File: src/rtl/instruction_sequencer.sv
// -----------------------------------------------------------------------------
// instruction_sequencer
//
// Purpose:
//   Sequences one instruction at a time through the stages FETCH, DECODE,
//   EXECUTE, an optional MEMORY stage and WRITEBACK. The inputs come from a
//   separate control_unit. The block stops cleanly at an instruction boundary
//   when a halt is requested. It enters a sticky FAULT state when a RAM access
//   waits for mem_ready for too long. Two free-running counters track retired
//   instructions and active (busy) cycles.
//
// Parameters:
//   WAIT_LIMIT          number of MEMORY cycles the block waits for mem_ready
//                       before it gives up and enters FAULT (1..255)
//
// Ports:
//   clock               system clock; every state update is on its rising edge
//   reset               asynchronous, active-high reset
//   run                 start/resume request; only looked at in IDLE and HALTED
//   halt_req            single-cycle halt request, taken at the next boundary
//   ctrl_ramconfig      RAM write enable from the control unit (store)
//   ctrl_regbankconfig  register-bank write enable from the control unit
//   ctrl_regsource      write-back source: 00 ALU, 01 LOAD, 10 PC
//   mem_ready           RAM access-complete strobe
//   ir_load             latch program memory output into the IR (FETCH)
//   pc_enable           program counter update strobe (WRITEBACK)
//   ram_wenable         gated RAM write enable (MEMORY, store)
//   ram_renable         RAM read strobe (MEMORY, load)
//   regbank_wenable     gated register-bank write enable (WRITEBACK)
//   state               current FSM state encoding (also the debug view)
//   busy                high in FETCH..WRITEBACK
//   instr_count         retired instruction count (wraps)
//   cycle_count         active cycle count (wraps)
// -----------------------------------------------------------------------------
module instruction_sequencer #(
  parameter int unsigned WAIT_LIMIT = 8
) (
  input  logic        clock,
  input  logic        reset,
  input  logic        run,
  input  logic        halt_req,
  input  logic        ctrl_ramconfig,
  input  logic        ctrl_regbankconfig,
  input  logic [1:0]  ctrl_regsource,
  input  logic        mem_ready,
  output logic        ir_load,
  output logic        pc_enable,
  output logic        ram_wenable,
  output logic        ram_renable,
  output logic        regbank_wenable,
  output logic [2:0]  state,
  output logic        busy,
  output logic [31:0] instr_count,
  output logic [31:0] cycle_count
);

  typedef enum logic [2:0] {
    S_IDLE      = 3'd0,
    S_FETCH     = 3'd1,
    S_DECODE    = 3'd2,
    S_EXECUTE   = 3'd3,
    S_MEMORY    = 3'd4,
    S_WRITEBACK = 3'd5,
    S_HALTED    = 3'd6,
    S_FAULT     = 3'd7
  } state_e;

  localparam logic [7:0] LIMIT = 8'(WAIT_LIMIT);
  localparam logic [1:0] SRC_LOAD = 2'b01;

  state_e      state_q, state_d;
  logic [7:0]  wait_q, wait_d;
  logic        halt_pend_q, halt_pend_d;
  logic        store_q, store_d;
  logic [31:0] instr_count_q, instr_count_d;
  logic [31:0] cycle_count_q, cycle_count_d;
  logic        active;

  assign active = (state_q == S_FETCH)   || (state_q == S_DECODE)  ||
                  (state_q == S_EXECUTE) || (state_q == S_MEMORY)  ||
                  (state_q == S_WRITEBACK);

  // ---------------------------------------------------------------------------
  // State register and counters
  // ---------------------------------------------------------------------------
  always_ff @(posedge clock or posedge reset) begin
    if (reset) begin
      state_q       <= S_IDLE;
      wait_q        <= 8'd0;
      halt_pend_q   <= 1'b0;
      store_q       <= 1'b0;
      instr_count_q <= 32'd0;
      cycle_count_q <= 32'd0;
    end else begin
      state_q     <= state_d;
      wait_q      <= wait_d;
      halt_pend_q <= halt_pend_d;
      store_q     <= store_d;
      // The counters are written only when they change. This lets an
      // externally preloaded value stay in place until the next real update.
      if (state_q == S_WRITEBACK) instr_count_q <= instr_count_d;
      if (active)                 cycle_count_q <= cycle_count_d;
    end
  end

  assign instr_count_d = instr_count_q + 32'd1;
  assign cycle_count_d = cycle_count_q + 32'd1;

  // ---------------------------------------------------------------------------
  // Next-state logic
  // ---------------------------------------------------------------------------
  always_comb begin
    state_d     = state_q;
    wait_d      = wait_q;
    halt_pend_d = halt_pend_q;
    store_d     = store_q;

    // A halt only counts while an instruction is in flight. It is held until
    // the instruction retires.
    if (halt_req && active) halt_pend_d = 1'b1;

    case (state_q)
      S_IDLE, S_HALTED: begin
        if (run) state_d = S_FETCH;
      end
      S_FETCH:   state_d = S_DECODE;
      S_DECODE:  state_d = S_EXECUTE;
      S_EXECUTE: begin
        if (ctrl_ramconfig || (ctrl_regsource == SRC_LOAD)) begin
          state_d = S_MEMORY;
          wait_d  = 8'd0;
          // When both a store and a load are indicated, the store wins.
          // The choice is captured here so the direction stays fixed for
          // the whole access.
          store_d = ctrl_ramconfig;
        end else begin
          state_d = S_WRITEBACK;
        end
      end
      S_MEMORY: begin
        // mem_ready is checked first. A ready strobe in the same cycle that
        // the limit is reached still completes the access.
        if (mem_ready) begin
          state_d = S_WRITEBACK;
        end else begin
          wait_d = wait_q + 8'd1;
          if (wait_d == LIMIT) state_d = S_FAULT;
        end
      end
      S_WRITEBACK: begin
        if (halt_pend_q || halt_req) begin
          state_d     = S_HALTED;
          halt_pend_d = 1'b0;
        end else begin
          state_d = S_FETCH;
        end
      end
      S_FAULT:  state_d = S_FAULT;
      default:  state_d = S_FAULT;
    endcase
  end

  // ---------------------------------------------------------------------------
  // Outputs. Most outputs decode only the state. The RAM direction comes from
  // the captured access type. regbank_wenable passes the control unit's
  // write enable through during WRITEBACK.
  // ---------------------------------------------------------------------------
  assign state           = state_q;
  assign busy            = active;
  assign ir_load         = (state_q == S_FETCH);
  assign pc_enable       = (state_q == S_WRITEBACK);
  assign ram_wenable     = (state_q == S_MEMORY) && store_q;
  assign ram_renable     = (state_q == S_MEMORY) && !store_q;
  assign regbank_wenable = (state_q == S_WRITEBACK) && ctrl_regbankconfig;
  assign instr_count     = instr_count_q;
  assign cycle_count     = cycle_count_q;

endmodule

File: config.mk
export PLATFORM = asap7
export DESIGN_NAME = instruction_sequencer
export DESIGN_NICKNAME = d
export VERILOG_FILES = /design/src/rtl/instruction_sequencer.sv
export SDC_FILE = /design/constraint.sdc
export NUM_CORES = 1
export LEC_CHECK = 0
export ABC_AREA = 0
export CORE_MARGIN = 3
export CORE_UTILIZATION = 60
export CORNER = TC
export DETAILED_ROUTE_END_ITERATION = 10
export DONT_BUFFER_PORTS = 1
export PLACE_DENSITY = 0.81
export SYNTH_ARGS = -nofsm -noshare
export SYNTH_HDL_FRONTEND = slang
export SYNTH_SLANG_ARGS = --single-unit
File: constraint.sdc
# times in ps, capacitances in fF
create_clock -name clock -period 410 [get_ports clock]
set_input_delay 41 -clock clock [delete_from_list [all_inputs] [get_ports clock]]
set_output_delay 41 -clock clock [all_outputs]
set_load 2 [all_outputs]
After elaboration in Yosys (flattened, before gate mapping)
Index checks and enable logic that the tools add are counted.
{ "word_totals": {"regBits": 77, "inputBits": 9, "out_inout_bits": 73, "word_cells": 51} }
{ "classes": {"n_addsub": 3, "eq_ne": 13, "muxes": 12, "reduce_logical": 17} }
{ "ops": {"columns": ["cell", "n"], "rows": [
  ["$add 32x1->32 const B", 2],
  ["$pmux 3 s7", 1],
  ["$mux 8", 2],
  ["$pmux 8 s2", 1],
  ["$eq 3x3->1 const B", 4],
  ["$mux 3", 4],
  ["$add 8x1->8 const B", 1],
  ["$eq 8x4->1 const B", 1],
  ["$eq 3x2->1 const B", 2],
  ["$logic_or 1x1->1", 6],
  ["$logic_and 1x1->1", 4],
  ["$mux 1", 4],
  ["$ne 2x2->1 const B", 2],
  ["$reduce_and 2->1", 2],
  ["$eq 3x1->1 const B", 1],
  ["$logic_not 3->1", 1],
  ["$ne 3x3->1 const B", 1],
  ["$reduce_and 3->1", 1],
  ["$eq 2x1->1 const B", 1],
  ["$ne 2x1->1 const B", 1],
  ["$reduce_bool 2->1", 1],
  ["$reduce_or 2->1", 1],
  ["$logic_not 1->1", 1]
]} }

Depth between registers and ports, before layout
Gate-level depths: netlist (run 1).
{ "depth": {"word_depth": 9, "depth_mapped": 7} }

Worst setup path after synthesis (run 1)
Ideal clock, no wire load.
{ "synth_path": {"path_type": "reg2reg", "startpoint": "reg cycle_count_q[6] (netlist: cycle_count[6])", "endpoint": "reg cycle_count_q[24] (netlist: cycle_count[24])", "setup_ps": 26.5, "arrival_time_ps": 291.8, "setup_slack_ps": 91.8, "path_stages_with_launch": 7, "cell_sequence": "DFFASRHQNx1 -> OR3x1 -> OR4x2 -> OR5x1 -> BUFx3 -> OR4x1 -> XNOR2x1"} }
{ "synth_via": {"elab_chain_len": 1} }
{ "synth_lines": {"columns": ["item", "line", "source"], "rows": [
  ["from (decl)", "76", "logic [31:0] cycle_count_q, cycle_count_d;"],
  ["from (signal assigned)", "102", "if (active) cycle_count_q <= cycle_count_d;"],
  ["$add 32x1->32", "107", "assign cycle_count_d = cycle_count_q + 32'd1;"]
]} }
Every way passes these cells.
A chain may end at the register's enable or synchronous reset.

Worst setup path in the final report (run 1)
{ "layout_path": {"startpoint": "reg instr_count_q[2] (netlist: instr_count[2])", "endpoint": "reg instr_count_q[31] (netlist: instr_count[31])"} }
{ "layout_via": {"elab_chain_len": 1} }
{ "layout_lines": {"columns": ["item", "line", "source"], "rows": [
  ["from (decl)", "75", "logic [31:0] instr_count_q, instr_count_d;"],
  ["from (signal assigned)", "101", "if (state_q == S_WRITEBACK) instr_count_q <= instr_count_d;"],
  ["$add 32x1->32", "106", "assign instr_count_d = instr_count_q + 32'd1;"]
]} }
Every way passes these cells.

==> results.md, run 1 <==
- Top FF cell, synth: DFFASRHQNx1
- Post-Place Worst Slack: 69.8 ps
- Least-Margin Pin Slew: 246 ps
- Status: finished clean
- Max FO, Critical Path: 14
- Post-DRT Antenna Nets: 0
- Syn-to-layout area delta: 12.2%
- Root Buffer: BUFx2
- Final HPWL DP: 907 µm
- Core area: 92.4 µm²
- Sequential-to-total area share from yosys stat: 0.504
- Synth warn: 1
- FFs w/ async S/R, synth: 1.00
- Vias per Instance: 6.81
- Clk_skew: 7.41 ps
- Gp weighted congestion: 0.572
- Io pins: 82
- Initial core utilization: 0.627
- Critical Path Start Type: flop
- Residual DRC: 0
- Worst VDD drop: 2800 µV
- Slew Limit Fails: 0
- Peak Freq: 2.89 GHz
- Post-synthesis cell type count: 29
- Worst Setup End Kind: flop
- Die H: 15.8 µm
- Final WL: 1140 µm
- Pwr dens: 9000 nW/µm²
- Mapped Avg Cell Area: 0.154 µm²
- Vias in the first global route: 3,280
- Final worst slack: 64.4 ps
- Vias: 3,664
- Largest net degree at the start of global routing: 78
- Crit path DAT: 394 ps
- Max_slew headroom: 0.231
- Min Hold Slack: 8.88 ps
- Setup TNS: 0 ps
- ANT cells: 0
- Initial DRC Count: 88
- Seq cells post-synth: 77
- Max_cap viols: 0
- Worst skew pair latency: 65 ps
- Post-synthesis cell count: 375
- DRT Pass-1 Iters: 2
- Row count: 35
- CTS tree: built
- RSZ-0062 raised after global routing: no
- CTS Buf Count: 9
- H-Tree Depth: 3
- CTS max path bufs: 2
- Sink Count: 77
- Final setup viols: 0
- Postcts setup bufs: 0
- Port Buffers: 0
- Final worst-path cycle share: 0.843
- GR Overflow Total: 0
- Post-synthesis cell area: 57.9 µm²
- Clk slew on worst S/H paths: 36 ps
- Full die area: 250 µm²
- Req. time, crit path: 458 ps
- Final worst path period need: 346 ps
- Layout cell share with drive strength beyond 1: 0.235
- Hold Crit Class: in -> reg
- Drt wl/cell: 2.12 µm
- Final hold vios: 0
- GRT Util Overall: 0.0550
- Global-route wire length before repair: 1760 µm
- # nets final: 472
- Total Power: 0.585 mW
- Die width: 15.8 µm
- Leakage: 43.9 nW
- Critical path class: reg -> reg
==> path summary, 6_finish.rpt <==
check                               start               to  slack (ps)  cells after the start
max                        instr_count[2]  instr_count[31]          64                      5
max reg2reg                instr_count[2]  instr_count[31]          64                      5
min reg2reg                     wait_q[6]        wait_q[6]          63                      1
min in group asynchronous           reset  instr_count[25]          12                      2
max in group asynchronous           reset  instr_count[14]         336                      2
min                        ctrl_ramconfig          store_q           9                      3
==> state kept, by name, indices dropped and copies added, names as in the netlist <==
| name | cells |
|---|---|
| state | 3 |
| wait_q | 8 |
| instr_count | 32 |
| store_q | 1 |
| cycle_count | 32 |
| halt_pend_q | 1 |
==> through the flow <==
stage,std cells,util,area (µm²)
2_1_floorplan,451,-,61.3
3_3_place_gp,517,0.681,62.9
3_5_place_dp,517,0.681,62.9
4_1_cts,537,0.703,64.9
5_1_grt,538,0.704,65.0
6_report,538,0.704,65.0
==> cell type report <==
class / instances / area, µm²
Clock buffer: 15 / 1.69
Clock inverter: 1 / 0.0875
Fill cell: 472 / 27.4
Inverter: 73 / 3.22
Multi-Input combinational cell: 216 / 24.7
Sequential cell: 77 / 29.2
Tap cell: 70 / 2.04
Tie cell: 77 / 3.37
Timing Repair Buffer: 9 / 0.714
==> cells in the final DEF (no fill, tap or decap) <==
cell type,n
AND4x1,3
OR4x2,1
OAI22x1,1
AOI21x1,3
BUFx3,4
NOR3x1,1
OR3x1,34
TIEHIx1,77
NOR2x1,16
OR4x1,23
DFFASRHQNx1,77
AND2x2,12
OA211x2,1
INVx1,71
AND3x2,1
INVx2,2
AO21x1,14
INVx4,1
XNOR2x2,48
XNOR2x1,7
BUFx8,2
XOR2x2,1
NAND2x1,4
BUFx2,15
OAI21x1,12
AND3x1,1
OA21x2,12
BUFx10,3
OR5x1,14
OR2x2,7
==> routing by layer <==
layer / wire length (µm) / global-route usage
M2: 360 / 0.108
M3: 530 / 0.104
M4: 214 / 0.0476
M5: 32 / 0.0109
M6: 0 / 0
M7: 0 / 0
==> timing repair <==
item                                   CTS  global route
hold buffers                             4             1
gates resized for setup                  0             0
endpoints found under the hold margin    3             1
==> where the power goes <==
group          leakage, nW  internal, mW  total [mW]  switching, mW
clock network         2.18        0.0722       0.146         0.0740
registers             11.5         0.195       0.234         0.0390
logic                 30.2        0.0941       0.205          0.111
total                 43.9         0.362       0.585          0.224
==> synth_stat cells, types with 3 or more instances <==
cell         count  area share
INVx1           72       0.054
OR5x1           14       0.028
AOI21x1          3      0.0060
OA21x2          12       0.021
NOR2x1          16       0.024
OR4x1           23       0.041
DFFASRHQNx1     77        0.50
OAI21x1         12       0.024
AO21x1          14       0.021
XNOR2x2         48        0.13
AND4x1           3      0.0053
BUFx2            3      0.0038
AND2x2          12       0.018
XNOR2x1          7       0.021
OR3x1           34       0.051
NAND2x1          4      0.0060
OR2x2            7       0.011
==> critical path, stage by stage (launching register included) <==
cell and delay [ps]:
DFFASRHQNx1 75, OR5x1 49, OR4x1 77, OR4x1 56, OR4x1 41, XNOR2x2 29
==> cells by family after synthesis <==
kind of cell / count (synthesis) / synth area share
compound gates: 43 / 0.0770
buf+inv: 81 / 0.0692
xor+xnor: 56 / 0.157
flops: 77 / 0.504
other cells: 1 / 0.000755
simple gates: 117 / 0.192
Power figures use the tool's default switching activity.
==> run 2: changes to the inputs <==
Settings changed: ABC_AREA 0 to 1, CORE_UTILIZATION 60 to 58, PLACE_DENSITY 0.81 to 0.82.
Clock period 410 ps to 290 ps, I/O delays scaled along.
==> run 2 against run 1 <==
Final area grew 25%. Sequential cell count is the same. Synthesized cell count grew 34%. Power grew 63%. Largest cell class is now multi-input gates.
==> results.md, run 2 <==
- Slew Limit Fails: 0
- Critical Path Start Type: flop
- Synth warn: 1
- CTS max path bufs: 2
- Crit-path max cell delay: 78 ps
- Residual DRC: 0
- Io pins: 82
- Row count: 39
- Worst path bufs/invs: 2
- Final worst path period need: 282 ps
- Max_cap viols: 0
- Worst skew pair latency: 64 ps
- Final worst-path cycle share: 0.973
- Vias: 4,519
- Critical path's top delay family: simple AND/OR/NAND/NOR gates
- Sink Count: 77
- Max FO, Critical Path: 13
- Req. time, crit path: 337 ps
- Worst VDD drop: 6310 µV
- Post-DP Area: 78.2 µm²
- ANT cells: 0
- Global-route wire length before repair: 2160 µm
- Largest net degree at the start of global routing: 56
- Post-DRT Antenna Nets: 0
- FFs w/ async S/R, synth: 1.00
- Fill count: 562
- CTS resizes: 0
- Most frequent cell after synthesis: INVx1
- Crit path DAT: 329 ps
- Slowest CP cell: DFFASRHQNx1
- Root Buffer: BUFx4
- Finished Cell Area: 81.0 µm²
- Fin util: 0.702
- Final setup viols: 0
- Mapped Avg Cell Area: 0.140 µm²
- Final WL: 1370 µm
- Max_slew headroom: 0.698
- H-Tree Depth: 3
- Leakage: 57.1 nW
- Total Power: 0.954 mW
- Clk slew on worst S/H paths: 24 ps
- Full die area: 289 µm²
- CTS tree: built
- Commonest non-fill, non-tap cell in the layout: INVx1
- Final HPWL DP: 1150 µm
- Most frequent cells after synthesis: 95 x INVx1, 77 x DFFASRHQNx1, 63 x NOR2x1, 51 x NAND2x1, 46 x XOR2x2
- Peak Freq: 3.54 GHz
- Post-synthesis cell count: 502
- Die width: 17.0 µm
- DRT Pass-1 Iters: 3
- Leading post-synthesis cells by cell area: DFFASRHQNx1 42%, XOR2x2 10%, NOR2x1 7.8%
- Leading area contributor after synthesis: DFFASRHQNx1
- Sequential-to-total area share from yosys stat: 0.415
- Initial DRC Count: 143
- Worst path cell trace: INVx5 > NAND2x2 > NOR2x2 > BUFx6f > AND3x1 > NAND2x1 > NOR2x2 > NAND2x1 > XOR2x2
- Initial core utilization: 0.609
- Layout cell share with drive strength beyond 1: 0.259
- Syn-to-layout area delta: 15.2%
- Pwr dens: 11,800 nW/µm²
- Die H: 17.0 µm
- # nets final: 638
- Gp weighted congestion: 0.584
- Setup TNS: 0 ps
- Port Buffers: 0
- Post-synthesis cell area: 70.3 µm²
- Most frequent cells in the layout: 94 x INVx1, 77 x DFFASRHQNx1, 77 x TIEHIx1
- Seq cells post-synth: 77
- Drt wl/cell: 1.93 µm
- Least-Margin Pin Slew: 96.7 ps
- Clk_skew: 4.30 ps
- Worst Setup End Kind: flop
- GR Overflow Total: 0
- CTS Buf Count: 9
- GRT Util Overall: 0.0581
- Vias in the first global route: 4,247
- Top FF cell, synth: DFFASRHQNx1
- Status: finished clean
- Top-area cell type share of the netlist area: 0.415
- Critical path class: reg -> reg
- Core area: 115 µm²
- RSZ-0062 raised after global routing: yes
- Post-synthesis cell type count: 38
- Hold Crit Class: in -> reg
- Vias per Instance: 6.35
- Final hold vios: 0
-- run 2: cell count changes after synthesis, moves of 11 or more --
cell | previous run | this run
OR3x1 | 34 | 12
NAND3x1 | 0 | 12
AOI21x1 | 3 | 16
OR5x1 | 14 | 0
AND3x1 | 1 | 21
XOR2x2 | 1 | 46
NOR2x1 | 16 | 63
XNOR2x2 | 48 | 0
OR4x1 | 23 | 2
AND2x2 | 12 | 23
INVx1 | 72 | 95
NAND2x1 | 4 | 51
-- run 2: layout make-up --
cell class / instances / area [µm²] / area share
Multi-Input combinational cell: 318 / 35.6 / 0.440
Sequential cell: 77 / 29.2 / 0.360
Inverter: 100 / 4.53 / 0.0560
Timing Repair Buffer: 46 / 4.16 / 0.0513
Tie cell: 77 / 3.37 / 0.0416
Tap cell: 78 / 2.27 / 0.0281
Clock buffer: 12 / 1.50 / 0.0185
Clock inverter: 4 / 0.335 / 0.00414
-- run 2: final timing paths --
kind                                 startpoint              end  depth (start not counted)  slack (ps)
worst max-delay path                   state[2]  instr_count[29]                          9           8
worst min-delay path                   halt_req      halt_pend_q                          3           5
worst max register to register         state[2]  instr_count[29]                          9           8
worst min register to register  cycle_count[15]  cycle_count[15]                          1          62
max in group asynchronous                 reset  instr_count[22]                          4         243
min in group asynchronous                 reset   cycle_count[8]                          4          10
-- run 2: worst min-delay path: stages --
cell     delay [ps]
NOR2x1            8
INVx1            10
OA211x2          36
-- run 2: metrics by stage --
stage	hold slack [ps]	setup WS (ps)	cells
detailed placement	35.6	8.18	685
floorplan	48.0	10.5	578
finish	4.54	7.88	712
global route	1.35	-1.14	712
CTS	2.34	2.06	708
global placement	35.6	13.8	685
-- run 2: power by group --
group          leakage (nW)  total [mW]  internal [mW]  switching (mW)
Combinational          43.3       0.425          0.179           0.247
Sequential             11.4       0.313          0.270          0.0428
Clock                  2.31       0.215          0.103           0.112
-- run 2: routing by layer --
metal	track usage	wire length (µm)
M7	0	0
M3	0.122	704
M6	0	0
M5	0.0169	52
M4	0.0299	157
M2	0.114	458
-- run 2: logic make-up after synthesis --
logic type | count (synthesis) | synth area share
and+or+nand+nor | 217 | 0.313
buffers and inverters | 106 | 0.0772
DFF | 77 | 0.415
AOI/OAI and AO/OA | 54 | 0.0865
xor gates and xnor gates | 47 | 0.107
other | 1 | 0.000622
-- run 2: timing repair --
action | in CTS | in global routing
hold endpoints to repair | 29 | 0
setup buffers | 1 | 4
pin swaps | 0 | 2
endpoints found under the setup margin | 2 | 6
hold buffers | 7 | 0
